File: src/rtl/wired_bus_arbiter.sv
// Round-robin owner arbiter for a shared single-driver bus.
// Grants one requester at a time, caps each ownership at MAX_HOLD cycles and
// inserts TA_CYCLES dead cycles after every release so two drivers never overlap.
module wired_bus_arbiter #(
  parameter int unsigned     N         = 4,
  parameter int unsigned     DW        = 8,
  parameter int unsigned     MAX_HOLD  = 4,
  parameter int unsigned     TA_CYCLES = 1,
  parameter logic [DW-1:0]   IDLE_VAL  = '0
) (
  input  logic                 clk,
  input  logic                 rst,
  input  logic [N-1:0]         req,
  input  logic [N*DW-1:0]      wdata,
  output logic [N-1:0]         gnt,
  output logic [$clog2(N)-1:0] owner,
  output logic [DW-1:0]        bus_data,
  output logic                 bus_valid,
  output logic                 busy
);

  localparam int unsigned PW = $clog2(N);
  localparam int unsigned HW = (MAX_HOLD > 1) ? $clog2(MAX_HOLD) : 1;
  localparam int unsigned TW = (TA_CYCLES > 1) ? $clog2(TA_CYCLES) : 1;

  localparam logic [HW-1:0] HOLD_LAST = HW'(MAX_HOLD - 1);
  localparam logic [TW-1:0] TA_LAST   = TW'(TA_CYCLES - 1);
  localparam logic [PW-1:0] LAST_IDX  = PW'(N - 1);

  typedef enum logic [1:0] {
    S_IDLE       = 2'd0,
    S_GRANT      = 2'd1,
    S_TURNAROUND = 2'd2
  } state_t;

  state_t        state_q, state_d;
  logic [N-1:0]  gnt_q, gnt_d;
  logic [PW-1:0] owner_q, owner_d;
  logic [PW-1:0] rr_q, rr_d;
  logic [HW-1:0] hold_q, hold_d;
  logic [TW-1:0] ta_q, ta_d;

  logic          sel_found;
  logic [PW-1:0] sel_idx;
  logic [PW-1:0] cand;
  logic          release_now;

  // Round-robin search: first requester at or after rr_q, wrapping modulo N
  always_comb begin
    sel_found = 1'b0;
    sel_idx   = '0;
    cand      = '0;
    for (int i = 0; i < N; i++) begin
      cand = PW'((32'(rr_q) + 32'(i)) % N);
      if (!sel_found && req[cand]) begin
        sel_found = 1'b1;
        sel_idx   = cand;
      end
    end
  end

  // Owner gives up the bus when it drops its request or exhausts its hold budget
  always_comb begin
    release_now = (!req[owner_q]) || (hold_q == HOLD_LAST);
  end

  // Next-state and next-register logic
  always_comb begin
    state_d = state_q;
    gnt_d   = gnt_q;
    owner_d = owner_q;
    rr_d    = rr_q;
    hold_d  = hold_q;
    ta_d    = ta_q;

    case (state_q)
      S_IDLE: begin
        if (sel_found) begin
          state_d = S_GRANT;
          gnt_d   = {{(N-1){1'b0}}, 1'b1} << sel_idx;
          owner_d = sel_idx;
          hold_d  = '0;
        end
      end

      S_GRANT: begin
        if (release_now) begin
          state_d = S_TURNAROUND;
          gnt_d   = '0;
          rr_d    = (owner_q == LAST_IDX) ? '0 : owner_q + PW'(1);
          ta_d    = '0;
        end else begin
          hold_d  = hold_q + HW'(1);
        end
      end

      S_TURNAROUND: begin
        if (ta_q == TA_LAST) begin
          state_d = S_IDLE;
        end else begin
          ta_d    = ta_q + TW'(1);
        end
      end

      default: begin
        state_d = S_IDLE;
        gnt_d   = '0;
      end
    endcase
  end

  // State and bookkeeping registers with synchronous reset
  always_ff @(posedge clk) begin
    if (rst) begin
      state_q <= S_IDLE;
      gnt_q   <= '0;
      owner_q <= '0;
      rr_q    <= '0;
      hold_q  <= '0;
      ta_q    <= '0;
    end else begin
      state_q <= state_d;
      gnt_q   <= gnt_d;
      owner_q <= owner_d;
      rr_q    <= rr_d;
      hold_q  <= hold_d;
      ta_q    <= ta_d;
    end
  end

  // Bus value: the granted lane, otherwise the idle value (grant is one-hot)
  always_comb begin
    bus_data = IDLE_VAL;
    for (int i = 0; i < N; i++) begin
      if (gnt_q[i]) begin
        bus_data = wdata[i*DW +: DW];
      end
    end
  end

  assign gnt       = gnt_q;
  assign owner     = owner_q;
  assign bus_valid = |gnt_q;
  assign busy      = (state_q != S_IDLE);

endmodule
File: config.mk
export PLATFORM = asap7
export DESIGN_NAME = wired_bus_arbiter
export DESIGN_NICKNAME = d
export VERILOG_FILES = /design/src/rtl/wired_bus_arbiter.sv
export SDC_FILE = /design/constraint.sdc
export NUM_CORES = 1
export LEC_CHECK = 0
export ABC_AREA = 1
export BUFFER_PORTS_ARGS = -buffer_cell BUFx2_ASAP7_75t_R
export CAP_MARGIN = 20
export CORE_MARGIN = 1.2
export CORE_UTILIZATION = 46
export CORNER = BC
export DETAILED_ROUTE_END_ITERATION = 7
export PLACE_DENSITY = 0.83
export SLEW_MARGIN = 20
export SYNTH_ARGS = -nofsm -noshare
export SYNTH_HDL_FRONTEND = slang
export SYNTH_SLANG_ARGS = --single-unit
File: constraint.sdc
# times in ps, capacitances in fF
create_clock -name clk -period 203 [get_ports clk]
set_input_delay 40.6 -clock clk [delete_from_list [all_inputs] [get_ports clk]]
set_output_delay 40.6 -clock clk [all_outputs]
set_load 10 [all_outputs]
== Word-level counts from Yosys, hierarchy flattened ==
Index checks and enable logic that the tools add are counted.
Storage, ports and cells
  register bits: 13
  output and inout bits: 16
  word-level logic and storage cells: 82
  bits of input ports: 38
Cells by class
  equal/unequal tests: 8
  add/subtract/negate cells: 6
  magnitude comparators: 5
  reduce and logical (&&, ||, !) cells: 19
  shift operators: 1
  multiplexer cells: 36
  bitwise operators: 1
Operators with widths (number)
  2-to-1 mux 8 bit: 4
  2-to-1 mux 2 bit: 10
  < comparator 2 x 3 -> 1 bit (second input constant): 5
  case mux 4 bit (3 select lines): 1
  2-to-1 mux 1 bit: 11
  binary-select mux 1 bit (select 2 bit): 5
  AND reduction 3 bit: 3
  2-to-1 mux 4 bit: 2
  != test 2 bit (second input constant): 4
  adder 2 x 1 -> 2 bit (second input constant): 3
  equality test 2 bit (second input constant): 3
  case mux 2 bit (3 select lines): 1
  AND reduction 2 bit: 3
  nonzero test 2 bit: 3
  adder 2 bit (second input constant): 2
  zero test 1 bit: 4
  case mux 2 bit (2 select lines): 1
  OR reduction 4 bit: 1
  left shift 1 x 2 -> 4 bit (first input constant): 1
  logical AND 1 bit: 3
  equality test 2 x 1 -> 1 bit (second input constant): 1
  zero test 2 bit: 1
  case mux 1 bit (2 select lines): 1
  adder 1 bit (second input constant): 1
  2 further kinds: 2

== Logic depth before layout (Yosys ltp) ==
Gate-level depths: netlist (run 1).
  depth in word-level cells: 15
  depth in mapped cells: 11
  mapped depth without buffers: 10

== Worst setup path after synthesis (run 1) ==
No wires, ideal clock.
  path type: register to register
  from: register owner_q[0] (netlist: owner[0])
  to: register rr_q[0]
  stages on the path, launching flop included: 8
  arrival: 190.6 ps
  required time: 187.9 ps
  path buffers: 0
  period minus slack after synthesis: 205.7 ps
  setup time: 15.1 ps
  slack: -2.7 ps
  cells stage by stage: DFFHQNx1 INVx1 OAI21x1 AO21x1 NAND2x1 OAI21x1 NAND2x1 OA21x2
On the way
  word-level cells in the longest chain between the ends: 5
  elaborated cells on any way between the ends: 8
  those cells by class: add/sub: 1; eq/ne: 1; mux: 3; reduce/logical: 3
RTL lines
  start: declaration: line 38  | logic [PW-1:0] owner_q, owner_d;
  start signal: assignment: line 124  | owner_q <= owner_d;
  binary-select mux 1 bit (select 2 bit): line 64  | release_now = (!req[owner_q]) || (hold_q == HOLD_LAST);
  2-to-1 mux 1 bit (implied by the code): line 64
  zero test 1 bit: line 64
  logical OR 1 bit: line 64
  AND reduction 2 bit (no line)
  end signal: assignment: line 125  | rr_q <= rr_d;
  end: declaration: line 39  | logic [PW-1:0] rr_q, rr_d;
Several ways; a longest one is shown, not always the timed one. The select of a mux whose other input is x is not followed.
A chain may end at the register's enable or synchronous reset.

== Worst setup path in the final report (run 1) ==
  from: register rr_q[0]
  to: register gnt_q[0] (netlist: gnt[0])
On the way
  word-level cells in the longest chain between the ends: 15
  elaborated cells on any way between the ends: 30
  those cells by class: add/sub: 3; eq/ne: 1; shift: 1; mux: 18; reduce/logical: 7
RTL lines
  parallel branches: the longest is 15 deep, another holds adder 2 x 1 -> 2 bit
  end signal: assignment: line 123  | gnt_q <= gnt_d;
  end: declaration: line 37  | logic [N-1:0] gnt_q, gnt_d;
Parallel ways; which one is timed is not known. The select of a mux whose other input is x is not followed.

==> impl_metrics.csv, run 1 <==
group,metric,value,unit
run_status,status,"complete, but fails checks",
run_status,violations,"negative setup slack",
sta,hold_viol,0,
sta,setup_tns,-3.55,ps
logic_synthesis,avgSynthCellArea,0.116,sq um
worst_setup_path,worstSetupStartpointType,"flop",
power,p_per_area,56800,nW/um^2
worst_setup_path,cp.required,224,ps
worst_setup_path,cp.arrival,226,ps
cells_and_area,mostFrequentLayoutCells,"BUFx2, BUFx3, NAND2x1, OAI21x1, AOI21x1",
sta,period_needed,205,ps
sta,fin_ws,-2.07,ps
worst_setup_path,crit_start,"rr_q[0]",
cells_and_area,fillers,213,
worst_setup_path,critical_path_buf_inv_count,2,
cts,clk_latency,31,ps
run,cap_violations,0,
die,rows,23,
worst_setup_path,rr_endpoint,"gnt[0]",
cts,holdBufCountCts,0,
cts,clkTransAtPathRegs,18,ps
worst_setup_path,crit_slowest_cell,"DFFHQNx2",
cells_and_area,drive_above_1_share,53.1,%
placed_design,dp_hpwl,381,um
routing,routed.top_layer,"M5",
die,die_x,8.88,um
worst_setup_path,critPathCaptureType,"flop",
placed_design,io_buffer_count,53,
global_routing,grt_pass1_wl,751,um
sta,setup_viol,3,
routing,dr.first_iter.drc_count,23,
placed_design,dp_slack,-7.10,ps
global_routing,overflow,0,
worst_setup_path,crit_end,"gnt[0]",
die,die-area,78.8,sq um
cts,clock-sinks,12,
cells_and_area,area_delta_synth_final,43.1,%
die,die_y,8.88,um
global_routing,grt_max_degree,12,
logic_synthesis,syn_inst,167,
cells_and_area,diodes,0,
routing,first_pass_iters,4,
sta,max_freq,4.88,GHz
power,power.leakage,0.0182,uW
cts,cts_tree,"done",
hold_path,hold_class,"in2reg",
die,io_pins,54,
global_routing,track_usage,7.29,%
routing,wl_m2,177,um
die,core_area,39.9,sq um
sta,maxSlewHeadroom,82.2,%
routing,num_vias,1793,
routing,m4_length,47,um
worst_setup_path,ff2ff_setup_slack,-2,ps
worst_setup_path,cp_max_fo,4,
sta,clock_skew,2.30,ps
cts,clockBufferDepth,2,
worst_setup_path,cp_cell_sequence,"BUFx3 > XNOR2x2 > NOR2x1 > OAI21x1 > BUFx3 > OAI21x1 > AOI21x1 > NAND2x1 > AOI21x1",
worst_setup_path,slowest_delay,51,ps
worst_setup_path,cp.depth,9,
sta,finalCritPeriodShare,101,%
logic_synthesis,yosys.area.top_type,"DFFHQNx1",
worst_setup_path,cpLargestDelayFamily,"compound AO/OA/AOI/OAI gates",
logic_synthesis,synth_top_area_share,18.1,%
sta,rsz0062_at_grt,"yes",
worst_setup_path,reg2reg_depth,9,
cells_and_area,fin_nets,282,
routing,drtAntennaViolNets,0,
logic_synthesis,yosys_warnings,1,
placed_design,gp_congestion,0.545,
routing,wl_per_cell,1.64,um
cts,clockRootBuffer,"BUFx2",
logic_synthesis,ys_types,25,
sta,finalMaxSlewViolations,0,
logic_synthesis,synth_area,19.3,sq um
logic_synthesis,synth_nets,205,
logic_synthesis,synth_seq_cells,12,
logic_synthesis,ys_seq_area_share,18.1,%
routing,drc,0,
global_routing,grt_pass1_vias,1715,
cts,h-tree-depth,1,
logic_synthesis,netlist_top_cells_area,"DFFHQNx1, NAND2x1, AOI21x1, OAI21x1, NOR2x1",
power,irDropWorstVdd,16.7,mV
routing,vias_per_cell,6.20,
routing,wl_m3,217,um
cells_and_area,final_common_cell,"BUFx2",
routing,wl,473,um
die,initial_utilization,48.4,%
worst_setup_path,timing.rr.start,"rr_q[0]",
worst_setup_path,critPathKind,"reg2reg",
cts,cts_buffers,3,
sta,tightest_slew,56.9,ps
## routing by layer
| layer | up-vias | track usage (%) |
|---|---|---|
| M7 | - | 0 |
| M6 | 0 | 0 |
| M5 | 0 | 2.35 |
| M4 | 34 | 2.78 |
| M3 | 105 | 14.2 |
| M2 | 934 | 16.2 |
| M1 | 720 | - |
## cells in the mapped netlist, drive strengths merged
library cell  instances
NOR3                  2
BUF                   8
AOI21                17
XNOR2                 1
DFFHQN               12
AO21                  2
OAI22                 1
NAND2                30
NAND3                 1
XOR2                  2
AOI211                1
AO22                  8
AO221                 8
OR4                   1
NOR2                 21
AND2                  5
OA21                 11
OAI21                17
INV                  19
## state kept, by name, summed over array words and instances (netlist names)
signal   flops
gnt          4
hold_q       2
owner        2
rr_q         2
state_q      2
## how the worst min path moves through the flow
stage	startpoint	endpoint	slack, ps	cells after the start
after global placement	hold_q[1]	hold_q[1]	38	1
after floorplan	hold_q[1]	hold_q[1]	37	1
after CTS	rst	gnt[0]	26	2
after global routing	rst	gnt[2]	26	2
after detailed placement	hold_q[1]	hold_q[1]	39	1
final	rst	gnt[0]	26	2
## layout make-up
type,count,area (sq um),share of cell area [%]
inverters,19,0.919,3.32
multi-input cells,128,14.6,52.8
repair buffers,80,6.93,25.1
flip-flops and latches,12,3.51,12.7
clock buffers,4,0.335,1.21
well taps,46,1.34,4.85
## per-stage QoR
step | total power (uW) | hold slack [ps] | utilization (%) | area [sq um] | std cells
finish | 1570 | 26.2 | 69.2 | 27.6 | 289
global route | 1620 | 25.6 | 69.2 | 27.6 | 289
CTS | 1490 | 26.2 | 67.3 | 26.9 | 287
detailed placement | 1350 | 39.2 | 63.6 | 25.4 | 276
global placement | 1340 | 38.1 | 63.6 | 25.4 | 276
floorplan | 1140 | 37.3 | - | 19.4 | 167
## power by group
group          leakage [uW]  total [uW]  internal (uW)  switching (uW)
Sequential          0.00199         188            151            37.3
Clock              0.000217        63.2           31.7            31.5
Combinational        0.0160        1320            547             772
## worst reg2reg max path: stages, from the launching register on
cell	delay, ps
DFFHQNx2	51
BUFx3	21
XNOR2x2	28
NOR2x1	14
OAI21x1	21
BUFx3	19
OAI21x1	8
AOI21x1	14
NAND2x1	9
AOI21x1	9
## cells by family after synthesis
| group | Yosys count | share of synthesized area (%) |
|---|---|---|
| compound gates | 65 | 40.4 |
| xor+xnor | 3 | 2.57 |
| buf+inv | 27 | 8.69 |
| flops | 12 | 18.1 |
| simple gates | 60 | 30.2 |
## repair_timing
action	CTS	global route
setup buffers	7	2
resized for setup	17	20
pin swaps	1	10
setup endpoints to repair	12	15
Power figures use the tool's default switching activity.
==> run 2, diff against run 1 <==
- ABC_AREA: 1 -> default
- CORE_UTILIZATION: 46 -> 42
==> run 2 against run 1 <==
The run still ends with negative setup slack unresolved; power decreased by 68%; maximum frequency down 10%; non-clock buffer count fell by 25; largest cell class unchanged; die area is 19% lower; sequential cell count unchanged; critical path type is now reg2out; area after synthesis shrank 32%; register-to-register slack gained 38 ps; synthesized cell count decreased by 36%; final cell count down 30%; utilization is 4.8 points lower.
==> impl_metrics.csv, run 2 <==
group,metric,value,unit
placed_design,placed_area,18.2,sq um
sta,clock_skew,2.29,ps
cells_and_area,final_util,64.5,%
cells_and_area,final_common_cell,"BUFx2",
routing,wl_m2,100,um
placed_design,gp_congestion,0.484,
run,cap_violations,0,
routing,wl,369,um
global_routing,grt_pass1_vias,1313,
die,die_y,7.98,um
hold_path,hold_class,"in2reg",
worst_setup_path,cp.arrival,188,ps
logic_synthesis,synthArstFlopShare,0,%
die,die-area,63.7,sq um
logic_synthesis,ys_seq_area_share,26.8,%
cells_and_area,fin_area,19.2,sq um
cts,holdBufCountCts,0,
routing,wl_m3,185,um
routing,wl_per_cell,1.82,um
cells_and_area,area_delta_synth_final,46.6,%
sta,finalCritPeriodShare,113,%
logic_synthesis,syn_inst,107,
cts,clkTransAtPathRegs,19,ps
sta,period_needed,229,ps
cts,h-tree-depth,1,
worst_setup_path,reg2reg_depth,5,
worst_setup_path,critPathKind,"reg2out",
placed_design,dp_hpwl,300,um
die,die_x,7.98,um
global_routing,overflow,0,
placed_design,dp.cells,199,
logic_synthesis,synthTopCellsByCount,"AO21x1, DFFHQNx1, AO221x1, INVx1, OA211x2",
die,io_pins,54,
die,core_area,29.7,sq um
worst_setup_path,critPathCaptureType,"primary output",
sta,hold_viol,0,
routing,dr.first_iter.drc_count,20,
sta,rsz0062_at_grt,"yes",
power,power.leakage,0.0116,uW
run_status,violations,"negative setup slack",
logic_synthesis,yosys.area.top_type,"DFFHQNx1",
placed_design,io_buffer_count,53,
logic_synthesis,synth_xor_area_share,1.23,%
logic_synthesis,yosys.area_share.simple,18.6,%
cts,clockRootBuffer,"BUFx2",
routing,m4_length,35,um
logic_synthesis,synth_nets,145,
die,rows,20,
sta,tightest_slew,57.4,ps
logic_synthesis,synth.most_common_cell,"AO21x1",
cts,cts_tree,"done",
global_routing,grt_max_degree,12,
logic_synthesis,avgSynthCellArea,0.122,sq um
worst_setup_path,timing.rr.start,"owner[1]",
worst_setup_path,cp.required,162,ps
cells_and_area,diodes,0,
worst_setup_path,cp_max_fo,8,
sta,maxSlewHeadroom,82.1,%
logic_synthesis,netlist_top_cells_area,"DFFHQNx1, AO221x1, AO21x1, OA211x2, NOR2x1",
run_status,status,"complete, but fails checks",
cells_and_area,mostFrequentLayoutCells,"BUFx2, AO221x1, OA211x2, DFFHQNx1",
routing,vias_per_cell,6.66,
cells_and_area,fillers,148,
sta,setup_viol,8,
routing,first_pass_iters,4,
cts,cts_buffers,3,
global_routing,track_usage,6.88,%
cells_and_area,drive_above_1_share,60.7,%
logic_synthesis,synthAdderAreaFrac,0,%
worst_setup_path,rr_endpoint,"rr_q[0]",
routing,num_vias,1352,
cells_and_area,fin_nets,202,
global_routing,grt_pass1_wl,579,um
logic_synthesis,synth_area,13.1,sq um
placed_design,dp_slack,-0.340,ps
routing,drtAntennaViolNets,0,
worst_setup_path,ff2ff_setup_slack,36,ps
cells_and_area,largest_reg_flops,4,
power,irDropWorstVdd,12.6,mV
logic_synthesis,yosys_warnings,1,
routing,drc,0,
sta,fin_ws,-26.0,ps
sta,finalMaxSlewViolations,0,
logic_synthesis,synth_compound_area_share,46.0,%
logic_synthesis,synth_seq_cells,12,
logic_synthesis,synth_comb_area_leader,"compound AO/OA/AOI/OAI gates",
cts,clk_latency,31,ps
power,p_per_area,25900,nW/um^2
sta,max_freq,4.37,GHz
worst_setup_path,worstSetupStartpointType,"flop",
cells_and_area,final_cells,203,
cts,clock-sinks,12,
logic_synthesis,synth_top_area_share,26.8,%
cts,clockBufferDepth,2,
logic_synthesis,ys_types,26,
die,initial_utilization,44.0,%
sta,setup_tns,-201,ps
worst_setup_path,crit_end,"bus_data[3]",
worst_setup_path,crit_start,"gnt[1]",
logic_synthesis,ys.flop_type,"DFFHQNx1",
## run 2: cell families (layout without fill, tap and decap cells)
group           Yosys count  in the layout
simple gates             24             24
flops                    12             12
compound gates           52             52
buf+inv                  18             74
xor+xnor                  1              1
## run 2: power breakdown
group | leakage (uW) | switching (uW) | internal, uW | total, uW
Combinational | 0.00942 | 167 | 138 | 306
Clock | 0.000217 | 32.4 | 31.7 | 64.1
Sequential | 0.00200 | 18.2 | 108 | 127
Total | 0.0116 | 218 | 279 | 496
## run 2: worst min-delay path by stage
stage	cells past startpoint	to	slack, ps	startpoint
2_1_floorplan	1	hold_q[1]	40	hold_q[1]
3_3_place_gp	1	hold_q[1]	43	hold_q[1]
3_5_place_dp	1	hold_q[1]	43	hold_q[1]
4_1_cts	2	hold_q[1]	26	rst
5_1_grt	2	state_q[1]	25	rst
6_report	2	state_q[1]	25	rst
## run 2: metrics by stage
| stage | power, uW | hold slack [ps] |
|---|---|---|
| 2_1_floorplan | 350 | 40.5 |
| 3_3_place_gp | 404 | 42.6 |
| 3_5_place_dp | 409 | 42.6 |
| 4_1_cts | 495 | 25.8 |
| 5_1_grt | 511 | 24.7 |
| 6_report | 496 | 25.3 |
## run 2: worst max-delay path, cell delays in order, from the launching register on
cell and delay [ps]:
DFFHQNx2 51, AND2x4 21, AO221x1 21, OA211x2 26, AO21x2 20, BUFx6f 16
## run 2: final cells by class
cell class	count	area, sq um	area share, %
inverter	15	0.744	3.88
tap	40	1.17	6.08
multi-input combinational	77	8.79	45.9
timing repair buffer	55	4.62	24.1
sequential	12	3.51	18.3
clock buffer	4	0.335	1.75
## run 2: timing repair
action                                 in CTS  in global routing
setup endpoints to repair                   8                  9
endpoints found under the hold margin       0                  0
setup buffers                               0                  0
pin swaps                                   6                  7
resized for setup                          25                  2
## run 2: routing by layer
metal / up-vias / part of all wire, % / global-route usage, %
M1: 521 / - / -
M2: 679 / 27 / 11.5
M3: 106 / 50 / 14.6
M4: 46 / 9.5 / 1.88
M5: 0 / 13 / 5.57
M6: 0 / 0 / 0
M7: - / 0 / 0
==> run 3, diff against run 2 <==
- CORE_UTILIZATION: 42 -> 43
- CTS_BUF_LIST: default -> BUFx4_ASAP7_75t_R BUFx8_ASAP7_75t_R
- PLACE_DENSITY: 0.83 -> 0.84
- SKIP_CTS_REPAIR_TIMING: default -> 1
==> run 3 against run 2 <==
Highest routed layer unchanged; maximum frequency down 1.1%; the run still ends with negative setup slack unresolved; via count down 2.9%; die area down 1.6%; non-clock buffer count down 1; power up 4.1%; critical path depth unchanged; sequential share of layout area unchanged; wire length down 5.1%; critical endpoint is now bus_data[5]; final cell count down 1.5%; utilization up 4.1 points.
==> impl_metrics.csv, run 3 (same netlist as run 2, synthesis figures left out) <==
group,metric,value,unit
placed_design,dp_slack,0.611,ps
routing,drc,0,
placed_design,dp.cells,196,
die,die_x,7.91,um
cts,clk_latency,36,ps
cells_and_area,ff_latch_area,3.51,sq um
die,core_area,28.0,sq um
sta,setup_tns,-223,ps
power,power.leakage,0.0117,uW
cts,h-tree-depth,1,
worst_setup_path,cp.arrival,191,ps
global_routing,grt_pass1_wl,533,um
sta,finalMaxSlewViolations,0,
cts,cts_tree,"done",
cts,clock-sinks,12,
sta,hold_viol,0,
worst_setup_path,cp_cell_sequence,"AND2x4 > AO221x1 > OA211x2 > AO21x2 > BUFx6f",
cells_and_area,mostFrequentLayoutCells,"BUFx2, AO221x1, OA211x2, DFFHQNx1",
cts,clockBufferDepth,2,
hold_path,hold_class,"in2reg",
worst_setup_path,worstSetupStartpointType,"flop",
worst_setup_path,critPathKind,"reg2out",
power,p_per_area,27000,nW/um^2
cells_and_area,diodes,0,
routing,drtAntennaViolNets,0,
worst_setup_path,critical_path_buf_inv_count,1,
cells_and_area,largest_reg_flops,4,
global_routing,track_usage,6.72,%
sta,clock_skew,1.16,ps
worst_setup_path,cp.required,162,ps
run,cap_violations,0,
cells_and_area,fillers,137,
sta,max_freq,4.32,GHz
worst_setup_path,critPathCaptureType,"primary output",
die,die-area,62.6,sq um
placed_design,io_buffer_count,53,
die,rows,19,
cells_and_area,fin_nets,201,
routing,wl_per_cell,1.75,um
worst_setup_path,slowest_delay,49,ps
sta,period_needed,232,ps
sta,finalCritPeriodShare,114,%
die,io_pins,54,
run_status,status,"complete, but fails checks",
placed_design,gp_congestion,0.479,
global_routing,grt_max_degree,12,
sta,tightest_slew,55.5,ps
sta,whs,21.5,ps
routing,first_pass_iters,4,
placed_design,placed_area,18.0,sq um
cts,clockRootBuffer,"BUFx4",
routing,wl_m2,113,um
placed_design,dp_hpwl,293,um
run_status,violations,"negative setup slack",
worst_setup_path,cpLargestDelayFamily,"compound AO/OA/AOI/OAI gates",
cells_and_area,drive_above_1_share,60.5,%
routing,m4_length,37,um
power,irDropWorstVdd,14.4,mV
cells_and_area,multiInputGateArea,8.79,sq um
cells_and_area,fin_area,19.2,sq um
cts,cts_buffers,3,
sta,maxSlewHeadroom,82.7,%
die,die_y,7.91,um
routing,wl_m3,169,um
global_routing,grt_pass1_vias,1241,
global_routing,overflow,0,
worst_setup_path,crit_slowest_cell,"DFFHQNx2",
routing,vias_per_cell,6.57,
cells_and_area,area_delta_synth_final,46.6,%
routing,num_vias,1313,
die,initial_utilization,46.7,%
cells_and_area,final_cells,200,
sta,rsz0062_at_grt,"yes",
worst_setup_path,cp_max_fo,8,
sta,fin_ws,-28.5,ps
cts,clkTransAtPathRegs,13,ps
routing,dr.first_iter.drc_count,18,
routing,wl,350,um
cells_and_area,final_common_cell,"BUFx2",
sta,setup_viol,8,
-- run 3: routing by layer --
| layer | track usage [%] | share of wire (%) | vias up |
|---|---|---|---|
| M7 | 0 | 0 | - |
| M6 | 0 | 0 | 0 |
| M5 | 2.80 | 8.6 | 0 |
| M4 | 2.53 | 11 | 38 |
| M3 | 14.2 | 48 | 83 |
| M2 | 13.1 | 32 | 673 |
| M1 | - | - | 519 |
-- run 3: worst paths after layout --
check | from | end | slack, ps | cells after the start
worst min-delay path | rst | hold_q[1] | 21 | 2
worst max-delay path | gnt[1] | bus_data[5] | -29 | 5
worst min register to register | hold_q[1] | hold_q[1] | 43 | 1
worst max register to register | owner[1] | rr_q[0] | 37 | 5
-- run 3: where the power goes --
part / total [uW] / switching, uW / internal (uW)
logic: 302 / 165 / 137
registers: 126 / 17.6 / 109
clock network: 88.5 / 31.2 / 57.2
total: 517 / 214 / 303
-- run 3: stage by stage --
step | total power, uW | util (%)
after floorplan | 350 | -
after global placement | 402 | 64.4
after detailed placement | 405 | 64.4
after CTS | 492 | 66.1
after global routing | 532 | 68.5
final | 517 | 68.5
-- run 3: cell type report --
cell class | instances | share of cell area [%]
Clock buffer | 4 | 2.51
Inverter | 15 | 3.88
Multi-Input combinational cell | 77 | 45.9
Sequential cell | 12 | 18.3
Tap cell | 38 | 5.78
Timing Repair Buffer | 54 | 23.7
